## src/rtl/mul_datapath_if.sv

```systemverilog
// Handshake bundle between the multiplier controller and its datapath.
// The controller side drives the strobes and operand; the datapath returns status and product.
interface mul_datapath_if #(
    parameter int WIDTH = 16
);
    logic [WIDTH-1:0]   data_in;
    logic               lda;
    logic               ldb;
    logic               decb;
    logic               eq;
    logic [2*WIDTH-1:0] result;
    logic               result_valid;
    logic               busy;

    modport master (
        output data_in, lda, ldb, decb,
        input  eq, result, result_valid, busy
    );

    modport slave (
        input  data_in, lda, ldb, decb,
        output eq, result, result_valid, busy
    );
endinterface

```

## src/rtl/mul_datapath.sv

```systemverilog
// Repeated-addition multiplier datapath: multiplicand A, down-counter B, accumulator P,
// plus a held result register that is written once per finished product.
module mul_datapath #(
    parameter int WIDTH = 16
) (
    input  logic           clk,
    input  logic           rst_n,
    mul_datapath_if.slave  bus
);
    logic [WIDTH-1:0]   a;
    logic [WIDTH-1:0]   b;
    logic [2*WIDTH-1:0] p;
    logic [2*WIDTH-1:0] result;
    logic               result_valid;
    logic               armed;
    logic               b_zero;

    assign b_zero = (b == '0);

    // Capture is listed before Load B so that a simultaneous Load B re-arms;
    // the capture still takes the pre-edge P because of non-blocking semantics.
    always_ff @(posedge clk or negedge rst_n) begin
        if (!rst_n) begin
            a            <= '0;
            b            <= '0;
            p            <= '0;
            result       <= '0;
            result_valid <= 1'b0;
            armed        <= 1'b0;
        end else begin
            result_valid <= 1'b0;
            if (bus.lda) begin
                a <= bus.data_in;
            end
            if (armed && b_zero) begin
                result       <= p;
                result_valid <= 1'b1;
                armed        <= 1'b0;
            end
            if (bus.ldb && !bus.decb) begin
                b     <= bus.data_in;
                p     <= '0;
                armed <= 1'b1;
            end else if (bus.ldb && bus.decb && !b_zero) begin
                p <= p + {{WIDTH{1'b0}}, a};
                b <= b - 1'b1;
            end
        end
    end

    assign bus.eq           = b_zero;
    assign bus.result       = result;
    assign bus.result_valid = result_valid;
    assign bus.busy         = armed;
endmodule

```

## src/flat_wrapper.sv

```systemverilog
// flat-port wrapper written by rule: the top's interface ports become plain ports
module mul_datapath_flat 
#(
    parameter int WIDTH = 16
)
  (clk, rst_n, bus_data_in, bus_lda, bus_ldb, bus_decb, bus_eq, bus_result, bus_result_valid, bus_busy);
  mul_datapath_if #(.WIDTH(WIDTH)) bus_i ();
  input  logic clk;
  input  logic rst_n;
  input wire logic [$bits(bus_i.data_in)-1:0] bus_data_in;
  input wire logic [$bits(bus_i.lda)-1:0] bus_lda;
  input wire logic [$bits(bus_i.ldb)-1:0] bus_ldb;
  input wire logic [$bits(bus_i.decb)-1:0] bus_decb;
  output wire logic [$bits(bus_i.eq)-1:0] bus_eq;
  output wire logic [$bits(bus_i.result)-1:0] bus_result;
  output wire logic [$bits(bus_i.result_valid)-1:0] bus_result_valid;
  output wire logic [$bits(bus_i.busy)-1:0] bus_busy;
  assign bus_i.data_in = bus_data_in;
  assign bus_i.lda = bus_lda;
  assign bus_i.ldb = bus_ldb;
  assign bus_i.decb = bus_decb;
  assign bus_eq = bus_i.eq;
  assign bus_result = bus_i.result;
  assign bus_result_valid = bus_i.result_valid;
  assign bus_busy = bus_i.busy;
  mul_datapath #(.WIDTH(WIDTH)) u_core (.clk(clk), .rst_n(rst_n), .bus(bus_i));
endmodule
```

## config.mk

```make
export PLATFORM = ihp-sg13g2
export DESIGN_NAME = mul_datapath_flat
export DESIGN_NICKNAME = d
export VERILOG_FILES = /design/src/rtl/mul_datapath_if.sv /design/src/rtl/mul_datapath.sv /design/src/flat_wrapper.sv
export SDC_FILE = /design/constraint.sdc
export NUM_CORES = 1
export LEC_CHECK = 0
export BUFFER_PORTS_ARGS = -buffer_cell sg13g2_buf_2
export CAP_MARGIN = 10
export CELL_PAD_IN_SITES_DETAIL_PLACEMENT = 1
export CELL_PAD_IN_SITES_GLOBAL_PLACEMENT = 1
export CORE_ASPECT_RATIO = 1.25
export CORE_MARGIN = 24
export CORE_UTILIZATION = 40
export CTS_BUF_LIST = sg13g2_buf_8
export CTS_CLUSTER_SIZE = 7
export DETAILED_ROUTE_END_ITERATION = 7
export PLACE_DENSITY_LB_ADDON = 0.12
export SYNTH_ARGS = -nofsm -noshare
export SYNTH_HDL_FRONTEND = slang
export SYNTH_SLANG_ARGS = --single-unit
```

## constraint.sdc

```tcl
create_clock -name clk -period 1.7 [get_ports clk]
set_clock_uncertainty 0.05 [all_clocks]
set_input_delay 0 -clock clk [delete_from_list [all_inputs] [get_ports clk]]
set_output_delay 0 -clock clk [all_outputs]
set_load 0.03 [all_outputs]
```

==> results.md, run 1 <==
* Wl on Metal2 at 12,900 um
* Crit. End Element: register
* Top cells by count, synth: dfrbpq_1, o21ai_1, nand2_1, inv_1, mux2_1
* Tcrit/Tclk final at 1.04
* Reg2reg start: u_core.a[8]$_DFFE_PN0P_
* Share of cells above drive strength 1 at 0.144
* Row count at 45
* Synthesis Warnings at 1
* Distinct cell type count after synthesis at 31
* Final slew viol count at 0
* Slew of the pin with the lowest slew margin at 0.286 ns
* Vias at 4,887
* DRC viols at 0
* Post-synth top area share at 0.491
* PortBufs at 55
* Die height at about 220 um
* Max Buffers Root-to-Sink at 2
* Tap cells at 0
* Max H-tree Level at 4
* Worst path required time at 1.77 ns
* Yosys top cell by area: dfrbpq_1
* Ant. Diodes at 0
* Drt wl/cell at approximately 28 um
* Worst endpoint data arrival time at ~1.8 ns
* Initial Utilization at 0.411
* WHS at 0.0377 ns
* Final setup vio count at 14
* Grt ovf at 0
* Maximum VDD drop at between 4000 and 5000 uV
* Final hold violation count at 0
* CP Class: reg2reg
* Worst hold path type: in2reg
* Worst Min Path Start: bus_decb
* Die ar. at 0.0418 mm^2
* Avg Vias per Cell at 6.17
* Number of global-route vias before repair at 5,122
* Count leader, synth: dfrbpq_1
* CP Launch Point: u_core.a[8]$_DFFE_PN0P_
* Post-layout min period at approximately 1.8 ns
* Core Area at 0.0238 mm^2
* Seq/Total Area, Yosys at 0.491
* CTS tree: built
* Io pins at 56
* Outcome: finished, violations left
* Area grow syn2layout at 20.8%
* Max-fanout violation count at 1
* Num CTS Buffers at 17
* Synthesized area per cell at 16.3 um^2
* Post-route setup TNS at -0.404 ns
* Post-route antenna net violation count at 0
* Pwr dens at 492 mW/mm^2
* Lkg Pwr at 740 nW
* Syn Inst Count at 600
* Drt pass-1 iters at 4
* Final nets at 801
* Final HPWL DP at 17,500 um
* Cell area after synthesis at 0.00977 mm^2
* 1st-iter DRT viols at 235
* Ranking of synthesized cells by area: dfrbpq_1, mux2_1, o21ai_1
* RSZ-0062 raised after global routing: yes
* Max frequency at 565 MHz
* WL final at 22,600 um
* Crit path launch type: register
* Clock-pin slew on the worst setup and hold paths at roughly 0.030 ns
* Failing checks: fanout limit, setup timing
* Clock sinks at 98
* FILL cells at about 1.6k
* Root buffer cell: buf_8
* Relative slew slack at 0.886
* GRT Total Usage at 0.0732
* Largest net degree at the start of global routing at 17
* Die X at 188 um
* Main flop type after synthesis: dfrbpq_1
* Wire length on Metal4 at just under 600 um
* DR WL Metal3 at 9080 um
* Final worst slack at -0.0685 ns
* Critical-path maximum fanout at 8
* Clock Latency Late Sink at 0.24 ns
* Initial antenna violation count at 0
* MaxCap Viol Count at 0
* Seq cells post-synth at 98
* RePlAce Congestion at 0.505
* First-pass GRT wire length at approximately 35,000 um
* Syn nets at 621
-- sequential cells by signal (all words and copies together), names as in the netlist --
signal                   cells
u_core.a                    16
u_core.b                    16
u_core.bus.result_valid      1
u_core.bus.busy              1
u_core.p                    32
u_core.bus.result           32
-- final timing paths --
check | slack, ns | endpoint | cells past startpoint
max in group asynchronous | 0.69 | u_core.bus.result[7]$_DFFE_PN0P_ | 4
min reg2reg | 0.23 | u_core.bus.result[15]$_DFFE_PN0P_ | 2
max | -0.07 | u_core.p[19]$_DFFE_PN0P_ | 9
min | 0.04 | u_core.p[27]$_DFFE_PN0P_ | 4
max reg2reg | -0.07 | u_core.p[19]$_DFFE_PN0P_ | 9
min in group asynchronous | 0.33 | u_core.b[6]$_DFFE_PN0P_ | 2
-- layer usage --
layer,vias to the layer above,global-route usage,share of wire
Metal1,2529,-,-
Metal2,2277,0.198,0.57
Metal3,81,0.106,0.40
Metal4,0,0.00130,0.026
Metal5,-,0,0
-- final cells by class --
cell class / instances / area [um^2] / area share
clock inverters: 14 / 76.2 / 0.00645
inverters: 41 / 223 / 0.0189
flip-flops and latches: 98 / 4810 / 0.408
multi-input cells: 418 / 4370 / 0.370
clock buffers: 17 / 401 / 0.0340
repair buffers: 204 / 1920 / 0.163
-- worst max-delay path, cell delays in order (launching register included) --
cell	delay, ns
dfrbpq_1	0.22
inv_1	0.07
o21ai_1	0.16
nand2_1	0.10
a221oi_1	0.24
a221oi_1	0.16
a221oi_1	0.19
buf_4	0.17
nand4_1	0.13
mux2_1	0.16
-- stage by stage --
step / util / instances / cell area (um^2) / power (mW) / worst slack [ns]
4_1_cts: 0.494 / 788 / 11700 / 5.81 / -0.0610
5_1_grt: 0.497 / 792 / 11800 / 6.06 / -0.243
3_5_place_dp: 0.453 / 726 / 10800 / 4.37 / -0.0792
3_3_place_gp: 0.453 / 726 / 10800 / 4.33 / -0.0120
2_1_floorplan: - / 600 / 9790 / 4.05 / -0.0121
6_report: 0.497 / 792 / 11800 / 5.81 / -0.0685
-- logic make-up (layout without fill, tap and decap cells) --
group | count (synthesis) | count (layout) | share of synthesized area
AND/OR/NAND/NOR | 215 | 215 | 0.192
multiplexers | 41 | 41 | 0.0761
buffers and inverters | 84 | 276 | 0.0663
AO/OA/AOI/OAI | 147 | 147 | 0.152
XOR/XNOR | 15 | 15 | 0.0223
flip-flops | 98 | 98 | 0.491
-- layout by cell type (no fill, tap or decap) --
cell type	synthesis	final
buf_2	6	67
or2_1	9	9
nand3b_1	2	2
a21o_1	14	14
o21ai_1	72	72
nand4_1	4	4
and4_1	4	4
and3_1	6	6
inv_1	41	55
nand3_1	28	28
or3_1	2	2
nor4_1	10	8
nand2_1	66	66
a221oi_1	10	10
or4_1	1	1
a22oi_1	21	21
nand2b_2	0	1
a21oi_2	2	3
xor2_1	4	4
buf_4	5	7
nor2b_1	5	5
nor3_2	0	1
dfrbpq_2	0	7
and2_1	28	25
nor2_1	39	38
a21oi_1	28	27
buf_8	4	20
and2_2	0	3
mux2_1	41	41
nor4_2	2	4
nor2_2	0	1
xnor2_1	11	11
dlygate4sd3_1	0	24
nor3_1	8	7
buf_1	28	103
dfrbpq_1	98	91
-- power breakdown --
group | switching [mW] | internal (mW)
Clock | 0.620 | 0.754
Sequential | 0.118 | 3.36
Combinational | 0.542 | 0.413
-- repair_timing --
item	CTS	global route
setup buffers	7	6
pin swaps	11	15
gates resized for setup	9	11
setup endpoints to repair	18	32
hold endpoints to repair	27	0
hold buffers	24	0
Power figures use the tool's default switching activity.
==> run 2: changes to the inputs <==
- clock period: 1.7 -> 1.55 ns (I/O delays scaled with it)
==> run 2 against run 1 <==
Utilization up 3.2 points. Final cell count up 6.1%. Routed wire length up 3.9%. Total power up 12%. The flow still finishes with violations (fanout limit, setup timing). Sequential power up 9.5%. Combinational power up 20%. Worst setup slack worse by 0.16 ns. First-iteration DRC count down 7.7%. Non-clock buffer count up 47. Largest cell class unchanged. Fmax down 0.70%. Critical endpoint unchanged. Clock power up 12%.
==> results.md, run 2 (synthesis results as in run 1) <==
* Final HPWL DP at 17,800 um
* Vias at a little over 5k
* Initial Utilization at 0.411
* Post-route antenna net violation count at 0
* Outcome: finished, violations left
* Avg Vias per Cell at 6.16
* Worst Min Path Start: bus_decb
* Area grow syn2layout at 28.6%
* Clock Latency Late Sink at 0.23 ns
* Final setup vio count at 33
* Worst hold path type: in2reg
* CP Class: reg2reg
* Die ar. at 0.0418 mm^2
* Crit path launch type: register
* Ant. Diodes at 0
* R2R cell count at 11
* WL final at 23,400 um
* Commonest cells after routing, fill and taps aside: buf_1, dfrbpq_1, buf_2, o21ai_1, nand2_1
* Root buffer cell: buf_8
* Internal power at between 5 and 6 mW
* Clock sinks at 98
* Seq pwr share at 0.587
* Maximum VDD drop at between 8000 and 9000 uV
* Final nets at about 850
* Reg2reg start: u_core.a[1]$_DFFE_PN0P_
* Post-layout min period at about 1.8 ns
* Final hold violation count at 0
* Relative slew slack at 0.882
* Sw frac at 0.226
* Max frequency at about 560 MHz
* Most common cell after layout, fill and taps aside: buf_1
* RSZ-0062 raised after global routing: yes
* Post-DP Area at 0.0110 mm^2
* Max Buffers Root-to-Sink at 2
* Worst R2R Setup Slack at -0.23 ns
* Cell area after layout at 0.0126 mm^2
* Drt wl/cell at 27.9 um
* Die height at 223 um
* Largest net degree at the start of global routing at 17
* Die X at 188 um
* Max H-tree Level at 4
* CP Launch Point: u_core.a[1]$_DFFE_PN0P_
* Final worst slack at -0.231 ns
* Max-fanout violation count at 1
* Total Power at between 6 and 7 mW
* Grt ovf at 0
* Tap cells at 0
* DRC viols at 0
* Slew of the pin with the lowest slew margin at approximately 0.3 ns
* Number of global-route vias before repair at 5,210
* Pre-CTS WS at -0.322 ns
* Drt pass-1 iters at 4
* Worst path required time at 1.62 ns
* MaxCap Viol Count at 0
* Power share of the clock group at 0.235
* Critical-path maximum fanout at 7
* Core Area at between 0.02 and 0.025 mm^2
* GRT Total Usage at 0.0737
* Worst Hold Path EP: u_core.p[27]$_DFFE_PN0P_
* CTS tree: built
* Clock-pin slew on the worst setup and hold paths at about 0.03 ns
* Initial antenna violation count at 0
* RePlAce Congestion at 0.502
* Worst reg2reg path endpoint: u_core.p[19]$_DFFE_PN0P_
* Failing checks: fanout limit, setup timing
* Final slew viol count at 0
* First-pass GRT wire length at 35,700 um
* Io pins at 56
* PortBufs at 55
* 1st-iter DRT viols at around 220
* Worst endpoint data arrival time at around 1.9 ns
* Lkg Pwr at around 700 nW
* Crit. End Element: register
* Pwr dens at 516 mW/mm^2
* Row count at 45
* Regs by FF count: u_core.bus.result (32), u_core.p (32)
* Psw at 1.46 mW
* Post-route setup TNS at -3.79 ns
* Num CTS Buffers at 17
* Comb power frac at 0.177
* Share of cells above drive strength 1 at 0.176
* Hold path depth at 4
* Tcrit/Tclk final at 1.15
-- run 2: cell count changes in the layout (fill, tap and decap cells not counted), sizes merged --
| cell | previous run | this run |
|---|---|---|
| dlygate4sd3 | 24 | 22 |
| inv | 55 | 56 |
| buf | 197 | 246 |
-- run 2: worst max path at each step --
stage / endpoint / slack (ns)
after floorplan: u_core.p[19]$_DFFE_PN0P_ / -0.16
after global placement: u_core.p[19]$_DFFE_PN0P_ / -0.27
after detailed placement: u_core.p[19]$_DFFE_PN0P_ / -0.32
after CTS: u_core.p[19]$_DFFE_PN0P_ / -0.23
final: u_core.p[19]$_DFFE_PN0P_ / -0.23
after global routing: u_core.p[19]$_DFFE_PN0P_ / -0.42
-- run 2: layout make-up --
type	instances	area [um^2]
multi-input combinational	418	4420
clock buffer	17	401
inverter	41	225
sequential	98	4820
timing repair buffer	251	2610
fill	1624	11200
clock inverter	15	81.6
-- run 2: power groups by stage --
stage / Clock (mW) / Sequential (mW) / Combinational, mW
final: 1.53 / 3.81 / 1.15
after global routing: 1.64 / 3.82 / 1.28
after CTS: 1.56 / 3.80 / 1.11
after detailed placement: 0 / 3.83 / 1.00
after global placement: 0 / 3.82 / 0.964
after floorplan: 0 / 3.81 / 0.645
-- run 2: repair_timing --
item / 4_1_cts / 5_1_grt
endpoints found under the setup margin: 67 / 72
gates resized for setup: 41 / 42
hold endpoints to repair: 28 / 0
setup buffers: 14 / 18
hold buffers: 22 / 0
pin swaps: 29 / 28
-- run 2: worst max-delay path: stages, from the launching register on --
cell and delay [ns]:
dfrbpq_2 0.19, a22oi_1 0.09, nor4_2 0.14, o21ai_1 0.13
a221oi_1 0.17, buf_2 0.12, buf_2 0.08, a22oi_1 0.07
a221oi_1 0.19, buf_2 0.17, nand4_1 0.11, mux2_1 0.15
-- run 2: stage by stage --
| stage | utilization | hold WS (ns) | cells |
|---|---|---|---|
| CTS | 0.510 | 0.0179 | 825 |
| detailed placement | 0.462 | 0.130 | 759 |
| global placement | 0.462 | 0.132 | 759 |
| floorplan | - | 0.0456 | 600 |
| finish | 0.529 | 0.0424 | 840 |
| global route | 0.529 | 0.0519 | 840 |
-- run 2: per-layer routing --
layer	global-route usage	vias up	routed length, um
Metal1	-	2630	-
Metal4	0.00282	0	656
Metal3	0.0999	106	9020
Metal2	0.206	2435	13800
Metal5	0	-	0
==> run 3: changes to the inputs <==
- MAX_ROUTING_LAYER: not set -> Metal4
==> run 3 against run 2 <==
The run still ends with fanout limit, setup timing unresolved. Clock power about the same. Die area unchanged. Non-clock buffer count up 1. First-iteration DRC count up 9.7%. Total power up 0.34%. Fmax down 3.4%. Critical path depth up 2. Hold slack worse by 0.0021 ns. Worst setup slack worse by 0.064 ns. Via count down 0.85%. Flip-flop and latch count unchanged. Largest cell class unchanged. Largest power group unchanged. Highest routed layer unchanged.
==> results.md, run 3 (synthesis results as in run 1) <==
* 1st-iter DRT viols at approximately 240
* First-pass GRT wire length at 35,700 um
* Comb power frac at 0.181
* Regs by FF count: u_core.bus.result (32), u_core.p (32)
* DRC viols at 0
* Metal2 GRT Util at 0.206
* Total Power at 6.51 mW
* RePlAce Congestion at 0.619
* Die X at 188 um
* Reg2reg start: u_core.a[1]$_DFFE_PN0P_
* WL final at 23,300 um
* Num CTS Buffers at 17
* Die height at 223 um
* Final worst slack at -0.294 ns
* Vias at 5,127
* Ant. Diodes at 0
* Outcome: finished, violations left
* Busiest grt layer: Metal2
* CTS tree: built
* Clock-pin slew on the worst setup and hold paths at 0.04 ns
* Row count at 45
* Number of global-route vias before repair at about 5.3k
* Largest net degree at the start of global routing at 17
* Lkg Pwr at 699 nW
* Worst path required time at 1.61 ns
* Area grow syn2layout at 28.7%
* Final slew viol count at 0
* MaxCap Viol Count at 0
* PortBufs at 55
* Worst hold path type: in2reg
* RSZ-0062 raised after global routing: yes
* Avg Vias per Cell at 6.10
* Sequential Area at 0.00482 mm^2
* Relative slew slack at 0.879
* Worst Hold Path EP: u_core.p[27]$_DFFE_PN0P_
* Post-route antenna net violation count at 0
* Worst endpoint data arrival time at about 1.9 ns
* Max H-tree Level at 4
* R2R cell count at 13
* Post-DP Area at 0.0110 mm^2
* Cell area after layout at 0.0126 mm^2
* FILL cells at 1,625
* Max Buffers Root-to-Sink at 2
* WHS at 0.0403 ns
* Core Area at 0.0238 mm^2
* Critical-path maximum fanout at 6
* Final hold violation count at 0
* Max-fanout violation count at 1
* Final setup vio count at 24
* Tcrit/Tclk final at 1.19
* Metal3 Use GR at 0.100
* Crit. End Element: register
* Final HPWL DP at 17,800 um
* Pwr dens at 517 mW/mm^2
* Worst reg2reg path endpoint: u_core.p[16]$_DFFE_PN0P_
* Commonest cells after routing, fill and taps aside: buf_1, dfrbpq_1, buf_2, o21ai_1, nand2_1
* Drt pass-1 iters at 4
* Internal power at approximately 5.0 mW
* Sw frac at 0.226
* Metal4 Resource Use GR at 0.00336
* Crit path launch type: register
* Share of cells above drive strength 1 at 0.174
* Initial antenna violation count at 0
* Psw at 1.47 mW
* Slew of the pin with the lowest slew margin at 0.304 ns
* Die ar. at around 0.042 mm^2
* CP Class: reg2reg
* Most common cell after layout, fill and taps aside: buf_1
* Max frequency at 542 MHz
* Seq pwr share at 0.585
* Post-route setup TNS at -4.31 ns
* Maximum VDD drop at 8800 uV
* Worst R2R Setup Slack at -0.29 ns
* Tap cells at 0
* Initial Utilization at 0.411
* Post-layout min period at 1.84 ns
* Hold path depth at 4
* Final nets at between 800 and 900
* Clock sinks at 98
* GRT Total Usage at 0.103
* Grt ovf at 0
* Footprint of the multi-input gates at 0.00443 mm^2
* Power share of the clock group at 0.235
* Drt wl/cell at approximately 28 um
* Final core occ at 0.529
* Io pins at 56
* Root buffer cell: buf_8
* Failing checks: fanout limit, setup timing
* Worst Min Path Start: bus_decb
* Clock Latency Late Sink at 0.24 ns
==> run 3: worst max-delay path: stages (launching register included) <==
cell      delay (ns)
dfrbpq_1        0.19
a22oi_1         0.11
nor4_2          0.14
o21ai_1         0.13
a221oi_1        0.19
buf_2           0.12
buf_2           0.08
a22oi_1         0.08
a221oi_1        0.17
buf_2           0.15
buf_1           0.09
buf_2           0.08
a21o_1          0.10
a21oi_1         0.06
==> run 3: layer usage <==
metal   up-vias  wire [um]
Metal5        -          0
Metal4        0        869
Metal3      104       8900
Metal2     2390      13500
Metal1     2633          -
==> run 3: cell type report <==
cell class,count,share of cell area
sequential,98,0.383
multi-input combinational,418,0.352
clock buffer,17,0.0319
clock inverter,15,0.00649
timing repair buffer,252,0.209
inverter,41,0.0179
==> run 3: worst max path at each step <==
| stage | start | endpoint | slack, ns | depth (start not counted) |
|---|---|---|---|---|
| global placement | u_core.a[1]$_DFFE_PN0P_ | u_core.p[19]$_DFFE_PN0P_ | -0.27 | 9 |
| floorplan | u_core.a[2]$_DFFE_PN0P_ | u_core.p[19]$_DFFE_PN0P_ | -0.16 | 12 |
| global route | u_core.p[3]$_DFFE_PN0P_ | u_core.p[16]$_DFFE_PN0P_ | -0.40 | 13 |
| finish | u_core.a[1]$_DFFE_PN0P_ | u_core.p[16]$_DFFE_PN0P_ | -0.29 | 13 |
| CTS | u_core.a[1]$_DFFE_PN0P_ | u_core.p[19]$_DFFE_PN0P_ | -0.23 | 10 |
| detailed placement | u_core.p[7]$_DFFE_PN0P_ | u_core.p[19]$_DFFE_PN0P_ | -0.32 | 9 |
==> run 3: what timing repair did <==
item	in CTS	in global routing
hold buffers	22	0
hold endpoints to repair	28	0
endpoints found under the setup margin	67	68
setup buffers	14	18
pin swaps	29	26
gates resized for setup	41	41
==> run 3: power by group through the flow <==
stage | Sequential [mW] | Clock (mW) | Combinational, mW
floorplan | 3.81 | 0 | 0.645
global placement | 3.82 | 0 | 0.964
detailed placement | 3.83 | 0 | 1.00
CTS | 3.80 | 1.56 | 1.11
global route | 3.82 | 1.64 | 1.31
finish | 3.81 | 1.53 | 1.18
==> run 3: per-stage QoR <==
stage / instances / worst slack (ns)
4_1_cts: 825 / -0.227
3_5_place_dp: 759 / -0.322
5_1_grt: 841 / -0.398
6_report: 841 / -0.294
2_1_floorplan: 600 / -0.162
3_3_place_gp: 759 / -0.268
